`config.mk`:
```
export PLATFORM = ihp-sg13g2
export DESIGN_NAME = histo_frame_sequencer
export DESIGN_NICKNAME = d
export VERILOG_FILES = /design/src/rtl/histo_frame_sequencer.sv
export SDC_FILE = /design/constraint.sdc
export NUM_CORES = 1
export LEC_CHECK = 0
export BUFFER_PORTS_ARGS = -buffer_cell sg13g2_buf_2
export CAP_MARGIN = 10
export CORE_MARGIN = 17
export CORE_UTILIZATION = 54
export DETAILED_ROUTE_END_ITERATION = 16
export GPL_ROUTABILITY_DRIVEN = 0
export PLACE_DENSITY_LB_ADDON = 0.3
export SYNTH_ARGS = -nofsm -noshare
export SYNTH_HDL_FRONTEND = slang
export SYNTH_SLANG_ARGS = --single-unit
export TNS_END_PERCENT = 1
```
`constraint.sdc`:
```
create_clock -name clk -period 4.38 [get_ports clk]
set_input_delay 0.438 -clock clk [delete_from_list [all_inputs] [get_ports clk]]
set_output_delay 0.438 -clock clk [all_outputs]
set_load 0.01 [all_outputs]
```
`src/rtl/histo_frame_sequencer.sv`:
```
// Frame scheduler for the histogram engine: gates frame/line valid, decimates, bounds runs, waits for readout.
// Optional readout watchdog with timeout_flag port when HISTO_SEQ_TIMEOUT_EN is defined.
module histo_frame_sequencer #(
  parameter int DECIM_W = 8,
  parameter int COUNT_W = 16
`ifdef HISTO_SEQ_TIMEOUT_EN
  ,
  parameter int unsigned TIMEOUT_CYC = 2000000
`endif
) (
  input  logic               clk,
  input  logic               reset,
  input  logic               frame_valid,
  input  logic               line_valid,
  input  logic               cfg_enable,
  input  logic [DECIM_W-1:0] cfg_decimate,
  input  logic [COUNT_W-1:0] cfg_num_frames,
  input  logic               readout_done,
  output logic               histo_frame_valid,
  output logic               histo_line_valid,
  output logic [7:0]         capture_id,
  output logic [COUNT_W-1:0] captured_count,
  output logic [COUNT_W-1:0] skipped_count,
  output logic [COUNT_W-1:0] overrun_count,
  output logic               busy,
  output logic               run_done
`ifdef HISTO_SEQ_TIMEOUT_EN
  ,
  output logic               timeout_flag
`endif
);

  typedef enum logic [2:0] {
    S_IDLE,
    S_WAIT_SOF,
    S_CAPTURE,
    S_READOUT,
    S_DONE
  } state_t;

  localparam logic [DECIM_W-1:0] ONE_D = DECIM_W'(1);
  localparam logic [COUNT_W-1:0] ONE_C = COUNT_W'(1);

  state_t             state, state_nxt;
  logic               fv_q;
  logic [7:0]         frame_id;
  logic [7:0]         frame_id_inc;
  logic [DECIM_W-1:0] skip_cnt;
  logic               sof, eof;
  logic               gate, clr_run, start_cap, skip_dec;
  logic               inc_skip, inc_cap, inc_ovr;
`ifdef HISTO_SEQ_TIMEOUT_EN
  logic [31:0]        wd_cnt;
  logic               timeout_fire;
`endif

  // Edges are taken against the registered copy so gating can open in the SOF cycle itself.
  assign sof          = frame_valid & ~fv_q;
  assign eof          = ~frame_valid & fv_q;
  assign frame_id_inc = frame_id + 8'd1;
  assign busy         = (state == S_CAPTURE) || (state == S_READOUT);
  assign run_done     = (state == S_DONE);

  always_comb begin
    state_nxt = state;
    gate      = 1'b0;
    clr_run   = 1'b0;
    start_cap = 1'b0;
    skip_dec  = 1'b0;
    inc_skip  = 1'b0;
    inc_cap   = 1'b0;
    inc_ovr   = 1'b0;
`ifdef HISTO_SEQ_TIMEOUT_EN
    timeout_fire = 1'b0;
`endif
    case (state)
      S_IDLE: begin
        if (cfg_enable) begin
          state_nxt = S_WAIT_SOF;
          clr_run   = 1'b1;
        end
      end
      S_WAIT_SOF: begin
        if (!cfg_enable) begin
          state_nxt = S_IDLE;
        end else if (sof) begin
          if (skip_cnt == '0) begin
            start_cap = 1'b1;
            gate      = 1'b1;
            state_nxt = S_CAPTURE;
          end else begin
            skip_dec = 1'b1;
            inc_skip = 1'b1;
          end
        end
      end
      S_CAPTURE: begin
        gate = 1'b1;
        if (eof) begin
          gate      = 1'b0;
          inc_cap   = 1'b1;
          state_nxt = S_READOUT;
        end
      end
      S_READOUT: begin
        inc_ovr = sof;
        if (readout_done) begin
          if ((cfg_num_frames != '0) && (captured_count == cfg_num_frames))
            state_nxt = S_DONE;
          else if (!cfg_enable)
            state_nxt = S_IDLE;
          else
            state_nxt = S_WAIT_SOF;
        end
`ifdef HISTO_SEQ_TIMEOUT_EN
        else if (wd_cnt == TIMEOUT_CYC - 1) begin
          timeout_fire = 1'b1;
          state_nxt    = cfg_enable ? S_WAIT_SOF : S_IDLE;
        end
`endif
      end
      S_DONE: begin
        if (!cfg_enable) state_nxt = S_IDLE;
      end
      default: state_nxt = S_IDLE;
    endcase
  end

  always_ff @(posedge clk or posedge reset) begin
    if (reset) begin
      state             <= S_IDLE;
      fv_q              <= 1'b0;
      frame_id          <= '0;
      skip_cnt          <= '0;
      capture_id        <= '0;
      captured_count    <= '0;
      skipped_count     <= '0;
      overrun_count     <= '0;
      histo_frame_valid <= 1'b0;
      histo_line_valid  <= 1'b0;
    end else begin
      state             <= state_nxt;
      fv_q              <= frame_valid;
      histo_frame_valid <= frame_valid & gate;
      histo_line_valid  <= line_valid & gate;
      if (sof && cfg_enable) frame_id <= frame_id_inc;
      if (clr_run) begin
        captured_count <= '0;
        skipped_count  <= '0;
        overrun_count  <= '0;
        skip_cnt       <= '0;
      end
      if (start_cap) begin
        capture_id <= frame_id_inc;
        skip_cnt   <= cfg_decimate;
      end
      if (skip_dec) skip_cnt <= skip_cnt - ONE_D;
      if (inc_skip && (skipped_count != '1)) skipped_count <= skipped_count + ONE_C;
      if (inc_cap && (captured_count != '1)) captured_count <= captured_count + ONE_C;
      if (inc_ovr && (overrun_count != '1)) overrun_count <= overrun_count + ONE_C;
    end
  end

`ifdef HISTO_SEQ_TIMEOUT_EN
  always_ff @(posedge clk or posedge reset) begin
    if (reset) begin
      wd_cnt       <= '0;
      timeout_flag <= 1'b0;
    end else begin
      wd_cnt <= (state == S_READOUT) ? wd_cnt + 32'd1 : 32'd0;
      if (clr_run)
        timeout_flag <= 1'b0;
      else if (timeout_fire)
        timeout_flag <= 1'b1;
    end
  end
`endif

endmodule
```
; ---- Word level (Yosys, flattened, before mapping)
; Index checks and enable logic that the tools add are counted.
[classes]
reduce_logical = 14
n_eq_ne = 14
bitwise = 6
n_addsub = 5
mux = 32
[op_table]
columns = operator, n
row1 = $mux W16, 4
row2 = $add A16 B1 Y16 const B, 3
row3 = $ne A16 B16 Y1 const B, 3
row4 = $mux W3, 8
row5 = $mux W8, 3
row6 = $eq A16 B16 Y1, 1
row7 = $reduce_bool A16 Y1, 1
row8 = $mux W1, 15
row9 = $pmux W3 S5, 1
row10 = $add A8 B1 Y8 const B, 1
row11 = $logic_not A8 Y1, 1
row12 = $ne A2 B2 Y1 const B, 4
row13 = $sub A8 B1 Y8 const B, 1
row14 = $eq A3 B2 Y1 const B, 2
row15 = $ne A3 B3 Y1 const B, 2
row16 = $reduce_and A6 Y1, 1
row17 = $reduce_bool A2 Y1, 3
row18 = $logic_and A1 B1 Y1, 5
row19 = $and A1 B1 Y1, 4
row20 = $eq A3 B1 Y1 const B, 1
row21 = $eq A3 B3 Y1 const B, 1
row22 = $logic_not A3 Y1, 1
row23 = $reduce_bool A3 Y1, 1
row24 = $not A1 Y1, 2
row25 = other kinds (2), 2
[word_totals]
elab_cells = 81
ff_bits = 78
output_inout_bits = 60

; ---- Logic depth before layout (Yosys ltp)
; Gate-level depths: netlist of the first run.
[logic_depth]
word_depth = 7
ltp_mapped = 9
depth_no_buf = 5

; ---- Worst setup path after synthesis of the first run
; OpenSTA, ideal clock, no wires.
[synth_timing]
path_kind = input-to-reg
startpoint = input frame_valid
endpoint = register skipped_count[0]
t_required_ps = 4258
t_arrival_ps = 1229
path_slack_ps = 3029
path_buffers = 2
stages = 7
path_cell_list = nor2b_1 -> nand4_1 -> buf_1 -> nor2_2 -> buf_4 -> a21oi_2 -> mux2_1
[synth_via]
elab_chain_len = 6
[synth_lines]
columns = element, line_no
row1 = from (decl), 13  ; input logic frame_valid,
row2 = $and A1 B1 Y1 *, 58  ; assign sof = frame_valid & ~fv_q;
row3 = $mux W1 *, 86  ; end else if (sof) begin
row4 = $mux W1 *, 84  ; if (!cfg_enable) begin
row5 = $mux W1 *, 76  ; case (state)
row6 = $logic_and A1 B1 Y1 *, 158  ; if (inc_skip && (skipped_count != '1)) skipped_count <= skipped_count + ONE_C;
row7 = $mux W16 or $reduce_bool A2 Y1 (tied branches), --
row8 = to (signal assigned), 158
row9 = to (decl), 23  ; output logic [COUNT_W-1:0] skipped_count,
; Every way passes the cells marked *; elsewhere a longest branch is shown, timed or not.
; A chain may end at the register's enable or synchronous reset.

; ---- Worst setup path after layout of the first run
[layout_timing]
startpoint = register skip_cnt[0]
endpoint = register capture_id[1]
[layout_via]
elab_chain_len = 5
[layout_lines]
columns = element, line_no
row1 = from (decl), 48  ; logic [DECIM_W-1:0] skip_cnt;
row2 = from (signal assigned), 155  ; skip_cnt <= cfg_decimate;
row3 = from (signal assigned), 157  ; if (skip_dec) skip_cnt <= skip_cnt - ONE_D;
row4 = $logic_not A8 Y1, 87  ; if (skip_cnt == '0) begin
row5 = $mux W1, 87
row6 = $mux W1, 86
row7 = $mux W1, 84
row8 = $mux W1, 76
row9 = to (signal assigned), 154  ; capture_id <= frame_id_inc;
row10 = to (decl), 21  ; output logic [7:0] capture_id,
; No other way between the ends.

==> metrics.md, run 1 <==
| Metric | Value |
|---|---|
| Status | `finished with violations` |
| Failing checks | `fanout limit` |
| Max-cap viol count | `0` |
| Sequential area share after synthesis | `44.9%` |
| CTS clk-pin slew, worst paths | `30 ps` |
| Final slew viol count | `0` |
| Mapped Cells | `530` |
| Worst Clk Skew | `5.63 ps` |
| Sinks on Clock Net | `78` |
| CTS H-tree lvls | `4` |
| Final ANT Viol Nets | `0` |
| # resized after CTS | `0` |
| # diodes | `0` |
| Flops & latches, synth | `78` |
| Layout area overhead | `11.3%` |
| Tap cell count | `0` |
| Distinct cells, synth | `35` |
| Worst Tran Pin Value | `387 ps` |
| Final TNS setup | `0 ps` |
| Overall Global Routing Usage | `8.80%` |
| Multi-input gate area | `4060 sq um` |
| DRC errors left | `0` |
| Pre-Repair DR Iteration Count | `4` |
| Final setup viols | `0` |
| Register area | `3820 sq um` |
| DRT iter0 DRCs | `254` |
| WS Path Type | `reg2reg` |
| Maximum clock frequency | `0.613 GHz` |
| Crit path max-delay family | `simple AND/OR/NAND/NOR gates` |
| Largest net degree at the start of global routing | `17` |
| Final HPWL DP | `12.6 mm` |
| Cells along the critical path | `nor4_2, and2_1, buf_1, nand2_1, buf_1, buf_1, o21ai_1` |
| Mapped Area | `8510 sq um` |
| Avg Cell Area, Syn | `16.1 sq um` |
| Worst setup EP type | `flip-flop` |
| Worst hold path type | `in2reg` |
| Vias in the first global route | `4253` |
| Worst vdd rail ir drop | `3390 uV` |
| Min-delay src | `frame_valid` |
| Initial antenna violation count | `0` |
| Total gr overflow | `0` |
| R2R depth | `7` |
| Hold path depth | `1` |
| Final hold violation count | `0` |
| Startpoint Class | `flip-flop` |
| Crit Path Max Fanout | `8` |
| Via density | `6.48` |
| Die Y | `160 um` |
| Rel. slew slack | `84.6%` |
| Clock Tree Buf Depth | `2` |
| Most frequent cells in the layout | `89 x buf_2, 78 x dfrbpq_1, 60 x o21ai_1, 51 x nand2_1, 36 x buf_1` |
| Die Footprint | `25400 sq um` |
| Fin crit share | `37.2%` |
| Dominant cell type by count on the critical path | `buf_1` |
| Setup slack, reg-to-reg | `2750 ps` |
| Tmin final | `1630 ps` |
| Yosys Warn Count | `1` |
| Commonest non-fill, non-tap cell in the layout | `buf_2` |
| Routed wl Metal4 | `373 um` |
| Worst-Skew Late Latency | `330 ps` |
| Die Wd | `160 um` |
| RSZ-0062 raised after global routing | `no` |
| First-pass GRT wire length | `26.6 mm` |
| Post-DR wirelength/cell | `25.7 um` |
| Placed Cells | `615` |
| Core Util, Final | `62.7%` |
| Fillers | `790` |
| Main flop type after synthesis | `dfrbpq_1` |
| Slowest stage delay, CP | `230 ps` |
| PwrDens | `227 nW/um^2` |
| Hold Path End | `fv_q` |
| Layout cell share with drive strength beyond 1 | `18.9%` |
| Final std cells w/o fill | `634` |
| CTS tree | `built` |
| Initial Utilization | `56.4%` |
| I/O Buffers | `89` |
| Clk root buf | `buf_4` |
| Row cnt | `32` |
| CP Data Required Time | `4590 ps` |
| CP max-delay cell | `dfrbpq_1` |
| Post-CTS Repair Setup Buffers | `0` |
| # hold bufs at CTS | `0` |
| Core Area | `15100 sq um` |
| Wl on Metal2 | `8.74 mm` |
| Lkg Pwr | `0.401 uW` |
| CP arrival | `1840 ps` |
| Via count | `4110` |
| Crit path buf inv count | `3` |
| Drt total wl | `16.3 mm` |
| FF-to-FF Start | `skip_cnt[0]` |
| Syn nets | `560` |
| Max-fanout violation count | `1` |
| Metal3 WL | `7.20 mm` |
| Fin nets | `664` |
| R2r endpoint | `capture_id[1]` |
| CTS Buf Count | `17` |
| Io pins | `90` |
cells by family after synthesis:
kind of cell	count (synthesis)	share of synthesized area, %
and+or+nand+nor	225	25.1
AOI/OAI and AO/OA	122	14.9
DFF	78	44.9
buffers and inverters	61	7.36
xor gates and xnor gates	40	6.82
muxes	4	0.853
stage by stage:
step           setup slack (ps)  hold WS [ps]  instance area, sq um  total power [uW]
6_report                   2750           213                  9470              2150
4_1_cts                    2780           199                  9470              2150
5_1_grt                    2600           185                  9470              2260
2_1_floorplan              2380           270                  8510              1580
3_3_place_gp               2690           271                  9070              1680
3_5_place_dp               2610           276                  9070              1690
state kept, by name (all words and copies together), names as in the netlist:
register and cells:
capture_id 8, captured_count 16, frame_id 8, fv_q 1, histo_frame_valid 1, histo_line_valid 1, overrun_count 16, skip_cnt 8
skipped_count 16, state 3
how the worst max path moves through the flow:
stage                start                end  slack (ps)  cells past startpoint
2_1_floorplan        reset      capture_id[0]        2380                      1
3_3_place_gp   frame_valid  captured_count[2]        2690                      7
3_5_place_dp   frame_valid  captured_count[6]        2610                      7
4_1_cts        skip_cnt[0]      capture_id[1]        2780                      7
5_1_grt        skip_cnt[0]      capture_id[4]        2600                      8
6_report       skip_cnt[0]      capture_id[1]        2750                      7
report_power, final:
part           internal, uW  switching [uW]  total [uW]
sequential             1120            70.9        1190
clock                   276             185         462
combinational           194             301         495
total                  1590             557        2150
layer usage:
metal | track usage [%] | share of wire [%] | vias up
Metal4 | 0.142 | 2.3 | 0
Metal2 | 22.4 | 54 | 1884
Metal1 | - | - | 2127
Metal5 | 0 | 0 | -
Metal3 | 13.7 | 44 | 99
cell type report:
| type | count | area share (%) |
|---|---|---|
| multi-input cells | 391 | 42.9 |
| flip-flops and latches | 78 | 40.4 |
| repair buffers | 125 | 11.3 |
| clock buffers | 17 | 4.14 |
| inverters | 21 | 1.21 |
| clock inverters | 2 | 0.115 |
Yosys cell counts (6+ instances only):
cell type / count / area share (%)
and4_1: 10 / 1.7
nand2_1: 51 / 4.3
a21o_1: 29 / 4.3
buf_1: 10 / 0.85
dfrbpq_1: 78 / 45
nor3_1: 25 / 2.7
nor2_1: 29 / 2.5
a221oi_1: 7 / 1.2
and3_1: 6 / 0.90
xnor2_1: 18 / 3.1
nand3_1: 30 / 3.2
buf_8: 7 / 1.9
a21oi_1: 18 / 1.9
xor2_1: 22 / 3.8
and2_1: 11 / 1.2
o21ai_1: 60 / 6.4
a22oi_1: 6 / 0.76
nand4_1: 16 / 2.0
buf_4: 12 / 2.0
inv_1: 21 / 1.3
buf_2: 11 / 1.2
or2_1: 9 / 0.96
nor4_1: 10 / 1.3
nand2b_1: 8 / 0.85
Note: power is estimated with default switching activity, not from simulation.
==> inputs of run 2 (changes only) <==
Clock period 4.38 ns to 1.7 ns, I/O delays scaled along.
==> run 2 against run 1 <==
The flow still finishes with violations (fanout limit). Setup slack lost 2500 ps. Die area is the same. Sequential share of layout area fell by 0.45 points. Final cell count is 1.7% higher. Hold slack lost 180 ps. Flip-flop and latch count did not move. Critical path type is now in2reg. Critical endpoint is now captured_count[6]. Largest power group unchanged.
==> metrics.md, run 2 (synthesis results as in run 1) <==
| Metric | Value |
|---|---|
| Status | `finished with violations` |
| Failing checks | `fanout limit` |
| Final HPWL DP | `12.7 mm (+0.60%)` |
| Multi-input gate area | `4060 sq um (unchanged)` |
| Vias in the first global route | `4160 (-2.2%)` |
| Slowest stage delay, CP | `380 ps (+150 ps)` |
| Final ANT Viol Nets | `0 (unchanged)` |
| Final slew viol count | `0 (unchanged)` |
| Initial Utilization | `56.4% (unchanged)` |
| Clock Tree Buf Depth | `2 (unchanged)` |
| Die Y | `160 um (unchanged)` |
| Sinks on Clock Net | `78 (unchanged)` |
| # resized after CTS | `0 (unchanged)` |
| # diodes | `0 (unchanged)` |
| I/O Buffers | `89 (unchanged)` |
| Crit Path Max Fanout | `7 (-1)` |
| Cells along the critical path | `dlygate4sd3_1, buf_2, nor2b_1, nand3_1, buf_1, or2_1, buf_1, nor4_1, a21o_1` |
| Worst Clk Skew | `3.78 ps (-1.85 ps)` |
| CTS tree | `built` |
| Worst-Skew Late Latency | `330 ps (about the same)` |
| Final TNS setup | `0 ps (unchanged)` |
| Lkg Pwr | `0.390 uW (-2.7%)` |
| Via count | `4190 (+1.9%)` |
| Row cnt | `32 (unchanged)` |
| CTS H-tree lvls | `4 (unchanged)` |
| Core Area | `15100 sq um (unchanged)` |
| Die Footprint | `25400 sq um (unchanged)` |
| RSZ-0062 raised after global routing | `no` |
| DRT iter0 DRCs | `300 (+18%)` |
| Initial antenna violation count | `0 (unchanged)` |
| Max-cap viol count | `0 (unchanged)` |
| Fin crit share | `86.4%` |
| Final setup viols | `0 (unchanged)` |
| Worst vdd rail ir drop | `11000 uV (+220%)` |
| Crit path buf inv count | `4 (+1)` |
| Crit path max-delay family | `buffers and inverters` |
| CP arrival | `1690 ps (-150 ps)` |
| Post-CTS Repair Setup Buffers | `0 (unchanged)` |
| # hold bufs at CTS | `2 (+2)` |
| CP Data Required Time | `1920 ps (-2670 ps)` |
| Total gr overflow | `0 (unchanged)` |
| Max-fanout violation count | `1 (unchanged)` |
| DRC errors left | `0 (unchanged)` |
| First-pass GRT wire length | `26.4 mm (-0.49%)` |
| Drt total wl | `16.5 mm (+0.88%)` |
| Tap cell count | `0 (unchanged)` |
| Startpoint Class | `input pin` |
| Dominant cell type by count on the critical path | `buf_1` |
| Most frequent cells in the layout | `89 x buf_2, 78 x dfrbpq_1, 60 x o21ai_1, 51 x nand2_1, 44 x buf_1` |
| Clk root buf | `buf_4` |
| CP max-delay cell | `dlygate4sd3_1` |
| Pre-Repair DR Iteration Count | `4 (unchanged)` |
| Via density | `6.50 (+0.21%)` |
| Register area | `3820 sq um (unchanged)` |
| Maximum clock frequency | `0.681 GHz` |
| Hold WS | `28.7 ps (-184 ps)` |
| PwrDens | `581 nW/um^2 (+160%)` |
| Post-DR wirelength/cell | `25.5 um (-0.84%)` |
| Worst Tran Pin Value | `333 ps (-53.5 ps)` |
| CTS Buf Count | `17 (unchanged)` |
| Overall Global Routing Usage | `8.85% (+0.050 points)` |
| Tmin final | `1470 ps` |
| Largest net degree at the start of global routing | `17 (unchanged)` |
| Final hold violation count | `0 (unchanged)` |
| WS Path Type | `in2reg` |
| Rel. slew slack | `86.7% (+2.1 points)` |
| Commonest non-fill, non-tap cell in the layout | `buf_2` |
| Die Wd | `160 um (unchanged)` |
| Fillers | `815 (+3.2%)` |
| Worst hold path type | `in2reg` |
| CTS clk-pin slew, worst paths | `30 ps (about the same)` |
| Layout cell share with drive strength beyond 1 | `18.9% (about the same)` |
| Fin nets | `675 (+1.7%)` |
| Layout area overhead | `12.5%` |
| Worst setup EP type | `flip-flop` |
| Io pins | `90 (unchanged)` |
| Top flop regs | `captured_count: 16 flops, overrun_count: 16 flops, skipped_count: 16 flops` |
run 2: cell types whose count changed in the layout (fill, tap and decap cells not counted), sizes merged:
cell / change
buf: +9
dlygate4sd3: +2
run 2: worst paths after layout:
check | cells past startpoint | slack, ps | from | endpoint
min in group asynchronous | 3 | 280 | reset | histo_frame_valid
max in group asynchronous | 4 | 1120 | reset | overrun_count[9]
min reg2reg | 2 | 290 | capture_id[5] | capture_id[5]
min | 3 | 30 | cfg_decimate[7] | skip_cnt[7]
max | 9 | 230 | frame_valid | captured_count[6]
max reg2reg | 6 | 240 | overrun_count[2] | overrun_count[1]
run 2: power by group:
part	switching (uW)	total, uW	internal [uW]
registers	186	3080	2890
clock network	472	1180	712
logic	778	1300	521
run 2: area by class of cell:
cell class,count,share of cell area [%]
multi-input cells,391,42.4
flip-flops and latches,78,39.9
repair buffers,136,12.3
clock buffers,17,4.09
inverters,21,1.21
clock inverters,2,0.114
run 2: tightest hold or removal path, delay by kind of cell:
kind,cells,cell delay (ps)
AOI/OAI and AO/OA,1,60
buffers and inverters,1,60
and+or+nand+nor,1,40
run 2: metrics by stage:
stage | std cells | utilization (%) | cell area, sq um | worst slack (ps) | power (uW)
after CTS | 645 | 63.4 | 9580 | 241 | 5600
after global routing | 645 | 63.4 | 9580 | 104 | 5840
after global placement | 624 | 60.6 | 9140 | 306 | 4340
after detailed placement | 624 | 60.6 | 9140 | 263 | 4400
after floorplan | 530 | - | 8510 | 397 | 4060
final | 645 | 63.4 | 9580 | 231 | 5560
run 2: per-layer routing:
layer	up-vias	GRT usage, %	wire length (um)
Metal5	-	0	14
Metal4	4	0.160	484
Metal3	103	13.7	7390
Metal2	1927	22.7	8580
Metal1	2156	-	-
==> inputs of run 3 (changes only) <==
Settings changed: CAP_MARGIN 10 to default, CORE_UTILIZATION 54 to 25.
==> run 3 against run 2 <==
The flow still finishes with violations (fanout limit). Final area grew 3.9%. Clock-buffer cell count is the same. Non-clock buffer count grew 4. Wire length grew 11%. Combinational power is essentially flat. Core utilization shrank 34 points. Die area grew 88%. Critical endpoint is now skipped_count[15].
==> metrics.md, run 3 (synthesis results as in run 1) <==
| Metric | Value |
|---|---|
| CP Data Required Time | `1860 ps (-60 ps)` |
| Status | `finished with violations` |
| Hold path depth | `3 (unchanged)` |
| RSZ-0062 raised after global routing | `no` |
| CTS tree | `built` |
| R2r endpoint | `overrun_count[1]` |
| Max-cap viol count | `0 (unchanged)` |
| # hold bufs at CTS | `1 (-1)` |
| Worst hold path type | `in2reg` |
| FF-to-FF Start | `overrun_count[2]` |
| WS Path Type | `in2reg` |
| Die Y | `218 um (+37%)` |
| Hold WS | `50.5 ps (+21.8 ps)` |
| Die Wd | `218 um (+37%)` |
| Vias in the first global route | `4234 (+1.8%)` |
| Initial antenna violation count | `0 (unchanged)` |
| First-pass GRT wire length | `28.2 mm (+6.8%)` |
| Maximum clock frequency | `0.690 GHz (+1.4%)` |
| Worst-Skew Late Latency | `300 ps (-30 ps)` |
| Worst vdd rail ir drop | `7580 uV (-31%)` |
| Via density | `6.23 (-4.0%)` |
| Final ANT Viol Nets | `0 (unchanged)` |
| DRC errors left | `0 (unchanged)` |
| Startpoint Class | `input pin` |
| Fin nets | `679 (+0.59%)` |
| Setup slack, reg-to-reg | `270 ps (+30 ps)` |
| Sinks on Clock Net | `78 (unchanged)` |
| Die Footprint | `47700 sq um (+88%)` |
| Io pins | `90 (unchanged)` |
| I/O Buffers | `89 (unchanged)` |
| Drt total wl | `18.2 mm (+11%)` |
| Fin crit share | `85.2% (-1.2 points)` |
| CTS Buf Count | `17 (unchanged)` |
| Clock Tree Buf Depth | `2 (unchanged)` |
| Clk root buf | `buf_8` |
| Tap cell count | `0 (unchanged)` |
| Core Area | `33400 sq um (+120%)` |
| Hold Path End | `skip_cnt[7]` |
| DRT iter0 DRCs | `150 (-50%)` |
| Top flop regs | `captured_count: 16 flops, overrun_count: 16 flops, skipped_count: 16 flops` |
| Final hold violation count | `0 (unchanged)` |
| Initial Utilization | `25.5% (-31 points)` |
| Tmin final | `1450 ps (-20.4 ps)` |
| Worst Clk Skew | `3.55 ps (-0.221 ps)` |
| Total gr overflow | `0 (unchanged)` |
| Post-CTS Repair Setup Buffers | `0 (unchanged)` |
| Most frequent cells in the layout | `93 x buf_2, 78 x dfrbpq_1, 60 x o21ai_1, 51 x nand2_1, 46 x buf_1` |
| Post-DR wirelength/cell | `28.1 um (+10%)` |
| Via count | `4046 (-3.4%)` |
| Fillers | `2280 (+180%)` |
| Rel. slew slack | `87.4% (+0.65 points)` |
| Row cnt | `48 (+50%)` |
| Failing checks | `fanout limit` |
| Min-delay src | `cfg_decimate[7]` |
| Commonest non-fill, non-tap cell in the layout | `buf_2` |
| Lkg Pwr | `1.50 uW (+280%)` |
| # resized after CTS | `0 (unchanged)` |
| Overall power | `6390 uW (+15%)` |
| Largest net degree at the start of global routing | `17 (unchanged)` |
| Crit Path Max Fanout | `8 (+1)` |
| Worst setup EP type | `flip-flop` |
| Layout area overhead | `17.0%` |
| # diodes | `0 (unchanged)` |
| R2R depth | `6 (unchanged)` |
| CTS clk-pin slew, worst paths | `30 ps (about the same)` |
| Final slew viol count | `0 (unchanged)` |
| PwrDens | `642 nW/um^2 (+11%)` |
| Final setup viols | `0 (unchanged)` |
| Overall Global Routing Usage | `5.18% (-3.7 points)` |
| Worst Tran Pin Value | `317 ps (-16.3 ps)` |
| CP arrival | `1610 ps (-80 ps)` |
| CTS H-tree lvls | `4 (unchanged)` |
| Pre-Repair DR Iteration Count | `4 (unchanged)` |
| Final TNS setup | `0 ps (unchanged)` |
| Max-fanout violation count | `1 (unchanged)` |
| Final HPWL DP | `14.3 mm (+12%)` |
| Layout cell share with drive strength beyond 1 | `19.3% (+0.35 points)` |
run 3: power breakdown:
part	switching, uW	total (uW)	internal, uW
clock	611	2020	1410
sequential	196	3090	2900
combinational	763	1270	511
total	1570	6390	4820
run 3: per-stage QoR:
step                      cell area [sq um]  setup WS [ps]  util (%)  instances
after floorplan                        8510            397         -        530
after global placement                 9180            257      27.5        629
after detailed placement               9180            270      27.5        629
after CTS                              9950            244      29.8        649
after global routing                   9950            123      29.8        649
final                                  9950            251      29.8        649
run 3: metal layers:
layer	routed length, um	GRT usage (%)	up-vias
Metal1	-	-	2153
Metal3	8020	8.56	47
Metal2	9970	12.5	1846
Metal4	226	0.0277	0
Metal5	0	0	-
run 3: how the worst max path moves through the flow:
stage / startpoint / to / slack [ps] / cells past startpoint
4_1_cts: frame_valid / skipped_count[1] / 240 / 8
5_1_grt: frame_valid / skip_cnt[3] / 120 / 9
2_1_floorplan: skipped_count[1] / skipped_count[9] / 400 / 8
6_report: frame_valid / skipped_count[15] / 250 / 8
3_5_place_dp: overrun_count[2] / overrun_count[1] / 270 / 6
3_3_place_gp: overrun_count[2] / overrun_count[1] / 260 / 6
run 3: final cells by class:
cell class / count / area, sq um / share of cell area (%)
multi-input cells: 391 / 4060 / 40.8
inverters: 21 / 116 / 1.17
repair buffers: 140 / 1190 / 12.0
clock buffers: 17 / 749 / 7.53
flip-flops and latches: 78 / 3820 / 38.4
clock inverters: 2 / 10.9 / 0.109
run 3: critical path: stages:
cell and delay, ps:
dlygate4sd3_1 360, buf_2 100, nor2b_1 220, nand4_1 220, nor2_2 140, buf_1 190
nand4_1 150, o21ai_1 70
